===== src/rtl/btb_plru.sv =====
// rtl/btb_plru.sv - tree-PLRU replacement state for a set-associative BTB.
// Per-set touch updates, registered victim lookup and a one-set-per-cycle flush sweep.
module btb_plru #(
   parameter int SETS = 8,
   parameter int WAYS = 2,
   localparam int IDX_W = $clog2(SETS),
   localparam int WAY_W = $clog2(WAYS),
   localparam int NODES = WAYS - 1
) (
   input  logic             clk,
   input  logic             rst,
   input  logic             rd_valid,
   input  logic [IDX_W-1:0] rd_index,
   input  logic [WAY_W-1:0] rd_way,
   input  logic             wr_valid,
   input  logic [IDX_W-1:0] wr_index,
   input  logic [WAY_W-1:0] wr_way,
   input  logic [IDX_W-1:0] vic_index,
   output logic [WAY_W-1:0] vic_way,
   input  logic             flush,
   output logic             busy
);

   typedef enum logic {S_IDLE, S_FLUSH} state_t;

   state_t                         state_q;
   logic [IDX_W-1:0]               cnt_q;
   logic                           busy_q;
   logic [WAY_W-1:0]               vic_q;
   logic [SETS-1:0][NODES-1:0]     plru_q;
   logic [SETS-1:0][NODES-1:0]     plru_d;

   // Walk root to leaf along the way's address bits (MSB selects at the root).
   function automatic logic [NODES-1:0] touch(input logic [NODES-1:0] bits,
                                              input logic [WAY_W-1:0] way);
      logic [2*WAYS-1:0] t;
      logic [WAY_W:0]    node;
      logic [WAY_W-1:0]  w;
      logic              b;
      t              = '0;
      t[NODES-1:0]   = bits;
      node           = '0;
      w              = way;
      for (int l = 0; l < WAY_W; l++) begin
         b       = w[WAY_W-1];
         t[node] = ~b;
         node    = {node[WAY_W-1:0], 1'b0} + (WAY_W+1)'(1) + (WAY_W+1)'(b);
         w       = w << 1;
      end
      return t[NODES-1:0];
   endfunction

   function automatic logic [WAY_W-1:0] victim(input logic [NODES-1:0] bits);
      logic [2*WAYS-1:0] t;
      logic [WAY_W:0]    node;
      logic [WAY_W-1:0]  v;
      logic              b;
      t            = '0;
      t[NODES-1:0] = bits;
      node         = '0;
      v            = '0;
      for (int l = 0; l < WAY_W; l++) begin
         b    = t[node];
         v    = (v << 1) | WAY_W'(b);
         node = {node[WAY_W-1:0], 1'b0} + (WAY_W+1)'(1) + (WAY_W+1)'(b);
      end
      return v;
   endfunction

   // Read update applied before write so the write wins on shared nodes.
   always_comb begin
      plru_d = plru_q;
      if (state_q == S_IDLE) begin
         if (rd_valid) plru_d[rd_index] = touch(plru_d[rd_index], rd_way);
         if (wr_valid) plru_d[wr_index] = touch(plru_d[wr_index], wr_way);
      end else begin
         plru_d[cnt_q] = '0;
      end
   end

   always_ff @(posedge clk or posedge rst) begin
      if (rst) begin
         state_q <= S_IDLE;
         cnt_q   <= '0;
         busy_q  <= 1'b0;
         vic_q   <= '0;
         plru_q  <= '0;
      end else begin
         plru_q <= plru_d;
         vic_q  <= victim(plru_q[vic_index]);
         case (state_q)
            S_IDLE: begin
               if (flush) begin
                  state_q <= S_FLUSH;
                  cnt_q   <= '0;
                  busy_q  <= 1'b1;
               end
            end
            S_FLUSH: begin
               cnt_q <= cnt_q + IDX_W'(1);
               if (cnt_q == IDX_W'(SETS - 1)) begin
                  state_q <= S_IDLE;
                  busy_q  <= 1'b0;
               end
            end
            default: state_q <= S_IDLE;
         endcase
      end
   end

   assign vic_way = vic_q;
   assign busy    = busy_q;

endmodule


===== config.mk =====
export PLATFORM = ihp-sg13g2
export DESIGN_NAME = btb_plru
export DESIGN_NICKNAME = d
export VERILOG_FILES = /design/src/rtl/btb_plru.sv
export SDC_FILE = /design/constraint.sdc
export NUM_CORES = 1
export LEC_CHECK = 0
export BUFFER_PORTS_ARGS = -buffer_cell sg13g2_buf_4
export CAP_MARGIN = 20
export CELL_PAD_IN_SITES_DETAIL_PLACEMENT = 1
export CELL_PAD_IN_SITES_GLOBAL_PLACEMENT = 1
export CORE_MARGIN = 25
export CORE_UTILIZATION = 40
export CTS_CLUSTER_SIZE = 6
export DETAILED_ROUTE_END_ITERATION = 8
export PLACE_DENSITY = 0.73
export SETUP_SLACK_MARGIN = 0.3
export SYNTH_ARGS = -nofsm -noshare
export SYNTH_HDL_FRONTEND = slang
export SYNTH_SLANG_ARGS = --single-unit

===== constraint.sdc =====
create_clock -name clk -period 1.3 [get_ports clk]
set_input_delay 0.13 -clock clk [delete_from_list [all_inputs] [get_ports clk]]
set_output_delay 0.13 -clock clk [all_outputs]
set_load 0.01 [all_outputs]

# Word level (Yosys, flattened, before mapping)
# Cells that the tools add are included.
# Widths: inputs -> output; s select.
[word_totals]
reg_bits = 14
input_bits = 16
output_inout_bits = 2
wordCells = 54
[classes]
addsub = 1
n_lt_le_gt_ge = 7
eq_ne = 3
n_mux = 22
n_bitwise = 5
reduce_logical = 4
[op_table]
columns = ["op", "count"]
rows = [
  ["$mux 8", 4],
  ["$bwmux 8", 2],
  ["$lt 3x4->1 const B", 4],
  ["$demux 1 s3", 3],
  ["$ge 3x1->1 const B", 3],
  ["$and 8x8->8", 1],
  ["$mux 1", 8],
  ["$not 8->8", 1],
  ["$pmux 3 s2", 1],
  ["$pmux 1 s2", 2],
  ["$add 3x1->3 const B", 1],
  ["$bmux 1 s3", 1],
  ["$eq 3x3->1 const B", 1],
  ["$logic_and 1x1->1", 3],
  ["$mux 3", 1],
  ["$not 1->1", 3],
  ["$ne 2x1->1 const B", 1],
  ["$ne 2x2->1 const B", 1],
  ["$reduce_and 2->1", 1],
]

# Longest topological paths before layout
# Gate-level depths: netlist of run 1.
[depth]
depth_word = 10
ltp_mapped = 5
mapped_depth_nobuf = 4

# Worst setup path before layout of run 1
# No wires, ideal clock.
[synth_path]
path_type = "register to register"
from = "register cnt_q[0]"
to = "register plru_q[5] (netlist bit)"
setup_time_ns = 0.124
arrival_time_ns = 0.601
required_ns = 1.176
path_slack_ns = 0.575
stages_incl_launch_ff = 5
n_path_buf = 0
period_less_slack_ns = 0.725
path_cell_list = "dfrbpq_1 > nor2b_1 > a21oi_1 > a21oi_1 > a21oi_1"
[synth_rtl]
columns = ["item", "line_no", "source"]
rows = [
  ["from (decl)", "27", "logic [IDX_W-1:0] cnt_q;"],
  ["from (signal assigned)", "100", "cnt_q <= cnt_q + IDX_W'(1);"],
  ["to (signal assigned)", "89", "plru_q <= plru_d;"],
  ["to (decl)", "30", "logic [SETS-1:0][NODES-1:0] plru_q;"],
]

==> results of run 1 <==
-- power groups by stage --
stage	Clock (mW)	Sequential, mW	Combinational [mW]
6_report	0.133	0.909	0.513
5_1_grt	0.151	0.926	0.571
4_1_cts	0.136	0.910	0.516
3_5_place_dp	0	0.923	0.512
3_3_place_gp	0	0.921	0.509
2_1_floorplan	0	0.891	0.362
-- state kept, by name, indices dropped and copies added (netlist names) --
register and cells:
busy 1, cnt_q 3, state_q 1, plru_q 8, vic_way 1
-- per-layer routing --
metal / global-route usage (%) / wire length, microns
Metal2: 9.45 / 2090
Metal3: 6.66 / 1780
Metal4: 0 / 13
Metal5: 0 / 0
-- metrics by stage --
step / hold WS [ns] / worst slack (ns) / cells / util (%) / cell area, sq um
after floorplan: 0.244 / 0.575 / 117 / - / 1730
after global placement: 0.298 / 0.409 / 138 / 47.8 / 2000
after detailed placement: 0.312 / 0.406 / 138 / 47.8 / 2000
after CTS: 0.131 / 0.424 / 141 / 48.4 / 2030
after global routing: 0.119 / 0.351 / 141 / 48.4 / 2030
final: 0.137 / 0.425 / 141 / 48.4 / 2030
-- layout by cell type (no fill, tap or decap), drive strengths merged --
cell type / count
a21oi: 9
nor2b: 10
nand3: 12
dfrbpq: 14
mux4: 2
nand2: 6
a21o: 8
and2: 7
o21ai: 11
inv: 7
nand2b: 4
a22oi: 2
buf: 27
nor2: 9
nand4: 2
mux2: 2
nor3: 2
and3: 1
a221oi: 6
-- worst max-delay path, delay by kind of cell, from the launching register on --
kind	cells	cell delay [ns]
AOI/OAI and AO/OA	2	0.23
DFF	1	0.24
buffers and inverters	2	0.29
-- layout make-up --
type / count / share of cell area [%]
Timing Repair Buffer: 24 / 14.7
Sequential cell: 14 / 33.7
Inverter: 7 / 1.96
Clock buffer: 3 / 1.34
Multi-Input combinational cell: 93 / 48.2
-- worst paths after layout --
check                        start        end  slack [ns]  cells after the start
hold / removal               flush       busy        0.14                      3
hold reg to reg               busy       busy        0.33                      2
setup reg to reg           state_q  plru_q[2]        0.43                      4
max in group asynchronous      rst  plru_q[5]        0.80                      3
min in group asynchronous      rst    state_q        0.29                      2
setup / recovery           state_q  plru_q[2]        0.43                      4
-- logic make-up (layout without fill, tap and decap cells) --
group / after synthesis / in the layout / share of synthesized area, %
AOI/OAI and AO/OA: 36 / 36 / 22.6
buffers and inverters: 10 / 34 / 3.77
DFF: 14 / 14 / 39.6
muxes: 4 / 4 / 6.50
and+or+nand+nor: 53 / 53 / 27.5
==> impl_metrics.csv, run 1 <==
group,metric,value,unit
status,status,"finished, final reports clean",
yosys,yosysSeqAreaShare,39.6,%
setup_path,crit_slowest_cell,"dfrbpq_1",
timing,max_slew_margin,89.9,%
pwr,power,1.55,mW
die,taps,0,
global_routing,grt_max_degree,9,
clock_tree,clock-sinks,14,
yosys,ys_ff_latch,14,
global_routing,gr-usage-all-layers,3.95,%
yosys,yosysTopAreaCell,"dfrbpq_1",
clock_tree,cts.clk_slew.worst_paths,0.08,ns
layout,drive_above_1_share,17.7,%
pwr,ir_worst_vdd,9.45,mV
routing,antenna_left,0,
setup_path,arrival,0.93,ns
placed_design,numPortBuffers,17,
yosys,synthFlopType,"dfrbpq_1",
die,die_area,0.0134,sq mm
clock_tree,cts_setup_buffers,0,
die,initial_core_util,41.3,%
min_path,hp-class,"in2reg",
yosys,synth.top_cells.by_count,"dfrbpq_1 (14), nand3_1 (12), o21ai_1 (11), a21oi_1 (9), nor2_1 (9)",
pwr,power_density,765,mW/mm^2
yosys,netlist.area_leader.share,39.6,%
setup_path,crit_path_end_kind,"flip-flop",
clock_tree,htreeDepth,1,
timing,period_minus_slack,0.875,ns
pwr,p_sw,0.448,mW
clock_tree,cts_tree,"built",
pwr,clockPowerShare,8.6,%
placed_design,gp_congestion,0.489,
pwr,power_frac_seq,58.4,%
die,coreArea,0.00419,sq mm
flow_run,drv_cap,0,
timing,slew_violations,0,
yosys,synthTopCellsByArea,"dfrbpq_1 (40%), nand3_1 (6.3%), a21o_1 (5.9%)",
setup_path,path_class,"reg2reg",
yosys,synth.yosys.warnings,1,
routing,drt-initial-drc-count,51,
timing,finalSetupViolations,0,
layout,layout-area-overhead-vs-synth,17.4,%
die,fp.dieW,116,microns
global_routing,antenna_found_initial,0,
timing,tns,0,ns
global_routing,grt_pass1_vias,956,
layout,register_area,686,sq um
timing,post-route-period-util,67.3,%
setup_path,start_kind,"flip-flop",
setup_path,cp_common_cell,"buf_1",
die,io_pins,18,
clock_tree,cts.root.buffer_cell,"buf_2",
routing,dr.pass1.iters,4,
layout,antennaDiodeCount,0,
yosys,synth_nets,133,
yosys,synth_most_common_cell,"dfrbpq_1",
die,rows,17,
yosys,postSynthAreaPerCell,14.8,sq um
yosys,netlist_area,0.00173,sq mm
pwr,p_leak,130,nW
die,die_h,116,microns
setup_path,cp.required,1.35,ns
clock_tree,clock_latency,0.17,ns
placed_design,dp_hpwl,3.26,mm
setup_path,slowest_delay,0.24,ns
clock_tree,cts_resized,0,
yosys,synthCells,117,
setup_path,critPathMaxFanout,8,
pwr,internal-power,1.11,mW
pwr,switching_share,28.8,%
setup_path,crit_chain,"buf_1, buf_1, a21o_1, o21ai_1",
timing,finClkSkew,0.000881,ns
layout,nNetsFinal,159,
layout,multi_input_area,980,sq um
routing,wire_per_inst,27.6,microns
global_routing,grt_pass1_wl,6.05,mm
yosys,synth_cell_types,23,
timing,tightest_slew,0.254,ns
clock_tree,numCtsBuffers,3,
timing,max_freq,1.14,GHz
timing,rsz0062_at_grt,"false",
pwr,comb_power_share,33.0,%
routing,route.detailed.drc,0,
routing,via_per_inst,6.40,
clock_tree,cts-hold-fix-buffers,0,
routing,num_vias,903,
routing,drt-total-wl,3.89,mm
layout,n_fill_cell,302,
timing,fanout_violations,0,
global_routing,grt-ovfl-total,0,
clock_tree,clock_path_buffers,2,
timing,hold_viol,0,
Power figures use the tool's default switching activity.
==> run 2, diff against run 1 <==
Settings changed: CORE_UTILIZATION 40 to 39, PLACE_DENSITY 0.73 to 0.75.
Clock period 1.3 ns to 0.8 ns, I/O delays scaled along.
==> impl_metrics.csv, run 2 (synthesis gave the netlist of run 1 again) <==
group,metric,value,unit
status,status,"finished, final reports clean",
layout,instances_no_fill,153,
clock_tree,cts_tree,"built",
global_routing,antenna_found_initial,0,
global_routing,grt_max_degree,9,
global_routing,grt_pass1_vias,1078,
layout,register_area,706,sq um
timing,period_minus_slack,0.709,ns
placed_design,numPortBuffers,17,
timing,rsz0062_at_grt,"true",
global_routing,grt_pass1_wl,6.67,mm
routing,antenna_left,0,
die,die_area,0.0136,sq mm
routing,wire_per_inst,27.6,microns
pwr,p_leak,120,nW
setup_path,path_class,"reg2reg",
layout,layout-area-overhead-vs-synth,31.7,%
placed_design,dp_hpwl,3.45,mm
min_path,hp-class,"in2reg",
routing,dr.pass1.iters,4,
routing,dr_wl_metal3,1.94,mm
clock_tree,clock-sinks,14,
clock_tree,cts.root.buffer_cell,"buf_2",
timing,setup_ws,0.0907,ns
timing,max_slew_margin,91.8,%
die,initial_core_util,41.0,%
timing,finClkSkew,0.00102,ns
layout,top_register,"plru_q",
timing,hold_viol,0,
placed_design,dp.cells,139,
timing,post-route-period-util,88.7,%
timing,finalSetupViolations,0,
die,io_pins,18,
die,die_h,117,microns
routing,drt-initial-drc-count,60,
pwr,power,2.99,mW
clock_tree,numCtsBuffers,3,
layout,multi_input_area,0.00103,sq mm
routing,drt-total-wl,4.22,mm
setup_path,critPathMaxFanout,3,
layout,reg_top3,"plru_q (8), cnt_q (3)",
routing,num_vias,970,
routing,route.detailed.drc,0,
setup_path,arrival,0.78,ns
timing,fanout_violations,0,
layout,drive_above_1_share,34.6,%
clock_tree,clock_path_buffers,2,
layout,largest_reg_flops,8,
layout,nNetsFinal,170,
clock_tree,clock_latency,0.18,ns
routing,dr_wl_metal4,24,microns
global_routing,grt-ovfl-total,0,
placed_design,gp_congestion,0.476,
routing,via_per_inst,6.34,
setup_path,start_kind,"flip-flop",
die,rows,17,
placed_design,dpl-instance-area,0.00204,sq mm
layout,final_common_cell,"buf_4",
clock_tree,cts-hold-fix-buffers,0,
pwr,ir_worst_vdd,7.35,mV
setup_path,cp.required,0.87,ns
placed_design,place_ws,-0.00700,ns
pwr,power_density,1310,mW/mm^2
die,fp.dieW,117,microns
layout,final_cell_mix,"buf_4 (16), nand3_1 (12), buf_1 (12)",
global_routing,gr-usage-all-layers,4.27,%
layout,final_area,0.00228,sq mm
flow_run,drv_cap,0,
timing,slew_violations,0,
clock_tree,htreeDepth,1,
die,coreArea,0.00423,sq mm
timing,tightest_slew,0.206,ns
die,taps,0,
timing,max_freq,1.41,GHz
routing,drt-metal2-wl,2.25,mm
setup_path,crit_path_end_kind,"flip-flop",
layout,antennaDiodeCount,0,
layout,n_fill_cell,298,
clock_tree,cts.clk_slew.worst_paths,0.08,ns
==> run 2: worst max-delay path, cell delays in order, from the launching register on <==
cell,delay [ns]
dfrbpq_2,0.21
nor2b_2,0.14
buf_1,0.09
nand2b_1,0.06
nand3_1,0.05
o21ai_1,0.05
==> run 2: what timing repair did <==
item                       in CTS  in global routing
pin swaps                       6                  5
setup buffers                   8                  2
resized for setup              17                  8
setup endpoints to repair      16                 16
==> run 2: path summary, 6_finish.rpt <==
kind / startpoint / endpoint / slack [ns] / depth (start not counted)
worst max-delay path: cnt_q[0] / plru_q[1] / 0.09 / 5
worst min-delay path: flush / busy / 0.09 / 3
worst max register to register: cnt_q[0] / plru_q[1] / 0.09 / 5
worst min register to register: plru_q[0] / plru_q[0] / 0.33 / 2
max in group asynchronous: rst / plru_q[1] / 0.37 / 3
min in group asynchronous: rst / vic_way / 0.25 / 2
==> run 2: power by group <==
group          switching [mW]  internal, mW
Clock                   0.142        0.0895
Sequential              0.186          1.35
Combinational           0.531         0.691
==> run 2: cell type report <==
class / count / area share (%)
Clock buffer: 4 / 1.51
Inverter: 7 / 1.75
Sequential cell: 14 / 31.0
Timing Repair Buffer: 35 / 20.7
Multi-Input combinational cell: 93 / 45.1
==> run 2: metrics by stage <==
stage	TNS [ns]	hold slack, ns	utilization (%)
after CTS	0	0.0766	52.9
after global routing	0	0.0820	53.9
final	0	0.0879	53.9
after detailed placement	-0.00700	0.274	48.2
after floorplan	0	0.194	-
after global placement	0	0.268	48.2
==> run 2: per-layer routing <==
metal	vias to the layer above	GRT usage, %	share of wire, %
Metal1	507	-	-
Metal3	10	7.07	46
Metal4	2	0	0.57
Metal5	-	0	0.14
Metal2	451	10.4	53
==> run 3, diff against run 2 <==
Settings changed: SETUP_SLACK_MARGIN 0.3 to not set.
==> impl_metrics.csv, run 3 (synthesis gave the netlist of run 1 again) <==
group,metric,value,unit
status,status,"finished, final reports clean",
timing,post-route-period-util,94.9,%
setup_path,slowest_delay,0.24,ns
layout,final_common_cell,"buf_4",
layout,top_register,"plru_q",
die,die_h,117,microns
die,taps,0,
clock_tree,clock_path_buffers,2,
layout,nNetsFinal,164,
setup_path,critPathMaxFanout,5,
global_routing,grt-ovfl-total,0,
timing,finClkSkew,0.00670,ns
placed_design,numPortBuffers,17,
clock_tree,cts-hold-fix-buffers,0,
timing,rsz0062_at_grt,"true",
setup_path,cp_common_cell,"a21oi_1",
timing,finalSetupViolations,0,
timing,setup_ws,0.0410,ns
clock_tree,clock-sinks,14,
die,rows,17,
layout,antennaDiodeCount,0,
layout,layout-area-overhead-vs-synth,20.9,%
global_routing,grt_pass1_vias,988,
die,io_pins,18,
setup_path,crit_slowest_cell,"dfrbpq_2",
pwr,power_density,1240,mW/mm^2
routing,route.detailed.drc,0,
routing,antenna_left,0,
timing,hold_viol,0,
global_routing,grt_max_degree,9,
routing,dr.pass1.iters,4,
global_routing,gr-usage-all-layers,3.90,%
timing,fanout_violations,0,
pwr,ir_worst_vdd,12.3,mV
setup_path,arrival,0.82,ns
setup_path,path_class,"reg2reg",
timing,period_minus_slack,0.759,ns
die,die_area,0.0136,sq mm
clock_tree,htreeDepth,1,
clock_tree,cts.root.buffer_cell,"buf_2",
die,coreArea,0.00423,sq mm
clock_tree,clock_latency,0.18,ns
clock_tree,numCtsBuffers,3,
die,initial_core_util,41.0,%
timing,slew_violations,0,
clock_tree,cts_tree,"built",
die,fp.dieW,117,microns
layout,reg_top3,"plru_q (8), cnt_q (3)",
min_path,hp-class,"in2reg",
setup_path,crit_chain,"nor2b_1, a21oi_2, a21oi_1, a21oi_1",
setup_path,r2r_setup_slack,0.04,ns
layout,largest_reg_flops,8,
placed_design,place_ws,0.0252,ns
setup_path,crit_buf_inv,0,
routing,wire_per_inst,27.0,microns
timing,max_slew_margin,91.9,%
clock_tree,cts.clk_slew.worst_paths,0.08,ns
layout,final_cell_mix,"buf_4 (18), nand3_1 (12), dfrbpq_1 (12)",
global_routing,grt_pass1_wl,6.25,mm
timing,max_freq,1.32,GHz
setup_path,cp.required,0.86,ns
routing,num_vias,940,
routing,via_per_inst,6.44,
placed_design,gp_congestion,0.502,
placed_design,dp_hpwl,3.29,mm
setup_path,start_kind,"flip-flop",
layout,drive_above_1_share,21.9,%
routing,drt-total-wl,3.94,mm
timing,tns,0,ns
timing,tightest_slew,0.202,ns
setup_path,worst_path_dominant_cell_family,"compound AO/OA/AOI/OAI gates",
setup_path,crit_path_end_kind,"flip-flop",
routing,drt-initial-drc-count,58,
flow_run,drv_cap,0,
pwr,p_leak,130,nW
global_routing,antenna_found_initial,0,
==> run 3: cell types whose count changed in the layout (fill, tap and decap cells not counted), moves of 2 or more <==
cell	before	now
a21oi_1	5	8
buf_1	12	8
dfrbpq_1	3	12
nand2_1	4	6
nor2_1	6	9
a21oi_2	4	1
buf_4	16	18
nor2_2	3	0
dfrbpq_2	11	2
buf_8	6	0
nand2_2	2	0
==> run 3: tightest hold or removal path, stage by stage <==
cell and delay, ns:
buf_4 0.06, nor2_1 0.06, a21oi_1 0.03
==> run 3: worst paths after layout <==
path	cells after the start	endpoint	startpoint
worst min-delay path	3	busy	flush
max in group asynchronous	3	plru_q[6]	rst
worst min register to register	2	busy	busy
worst max register to register	4	plru_q[5]	cnt_q[0]
min in group asynchronous	2	cnt_q[2]	rst
worst max-delay path	4	plru_q[5]	cnt_q[0]
==> run 3: what timing repair did <==
| item | CTS | global route |
|---|---|---|
| setup buffers | 0 | 1 |
| resized for setup | 0 | 4 |
| endpoints found under the setup margin | 0 | 9 |
==> run 3: layout make-up <==
class	count	area, sq um
fillers	305	2130
multi-input cells	93	989
flip-flops and latches	14	689
repair buffers	29	347
inverters	7	39.9
clock buffers	3	27.2
==> run 3: per-layer routing <==
layer | GRT usage [%] | wire length (microns) | vias to the layer above
Metal5 | 0 | 0 | -
Metal4 | 0 | 28 | 0
Metal3 | 6.53 | 1720 | 10
Metal2 | 9.40 | 2190 | 434
Metal1 | - | - | 496
==> run 3: report_power, final <==
group | internal, mW | switching [mW]
clock | 0.0757 | 0.136
combinational | 0.455 | 0.409
sequential | 1.32 | 0.201
==> run 3: per-stage QoR <==
step	utilization, %	cell area [sq um]	instances	hold slack, ns	power (mW)
floorplan	-	1730	117	0.194	2.04
global placement	48.2	2040	142	0.268	2.33
CTS	48.9	2060	145	0.0793	2.56
finish	49.5	2090	146	0.0863	2.60
global route	49.5	2090	146	0.0891	2.75
detailed placement	48.2	2040	142	0.270	2.37
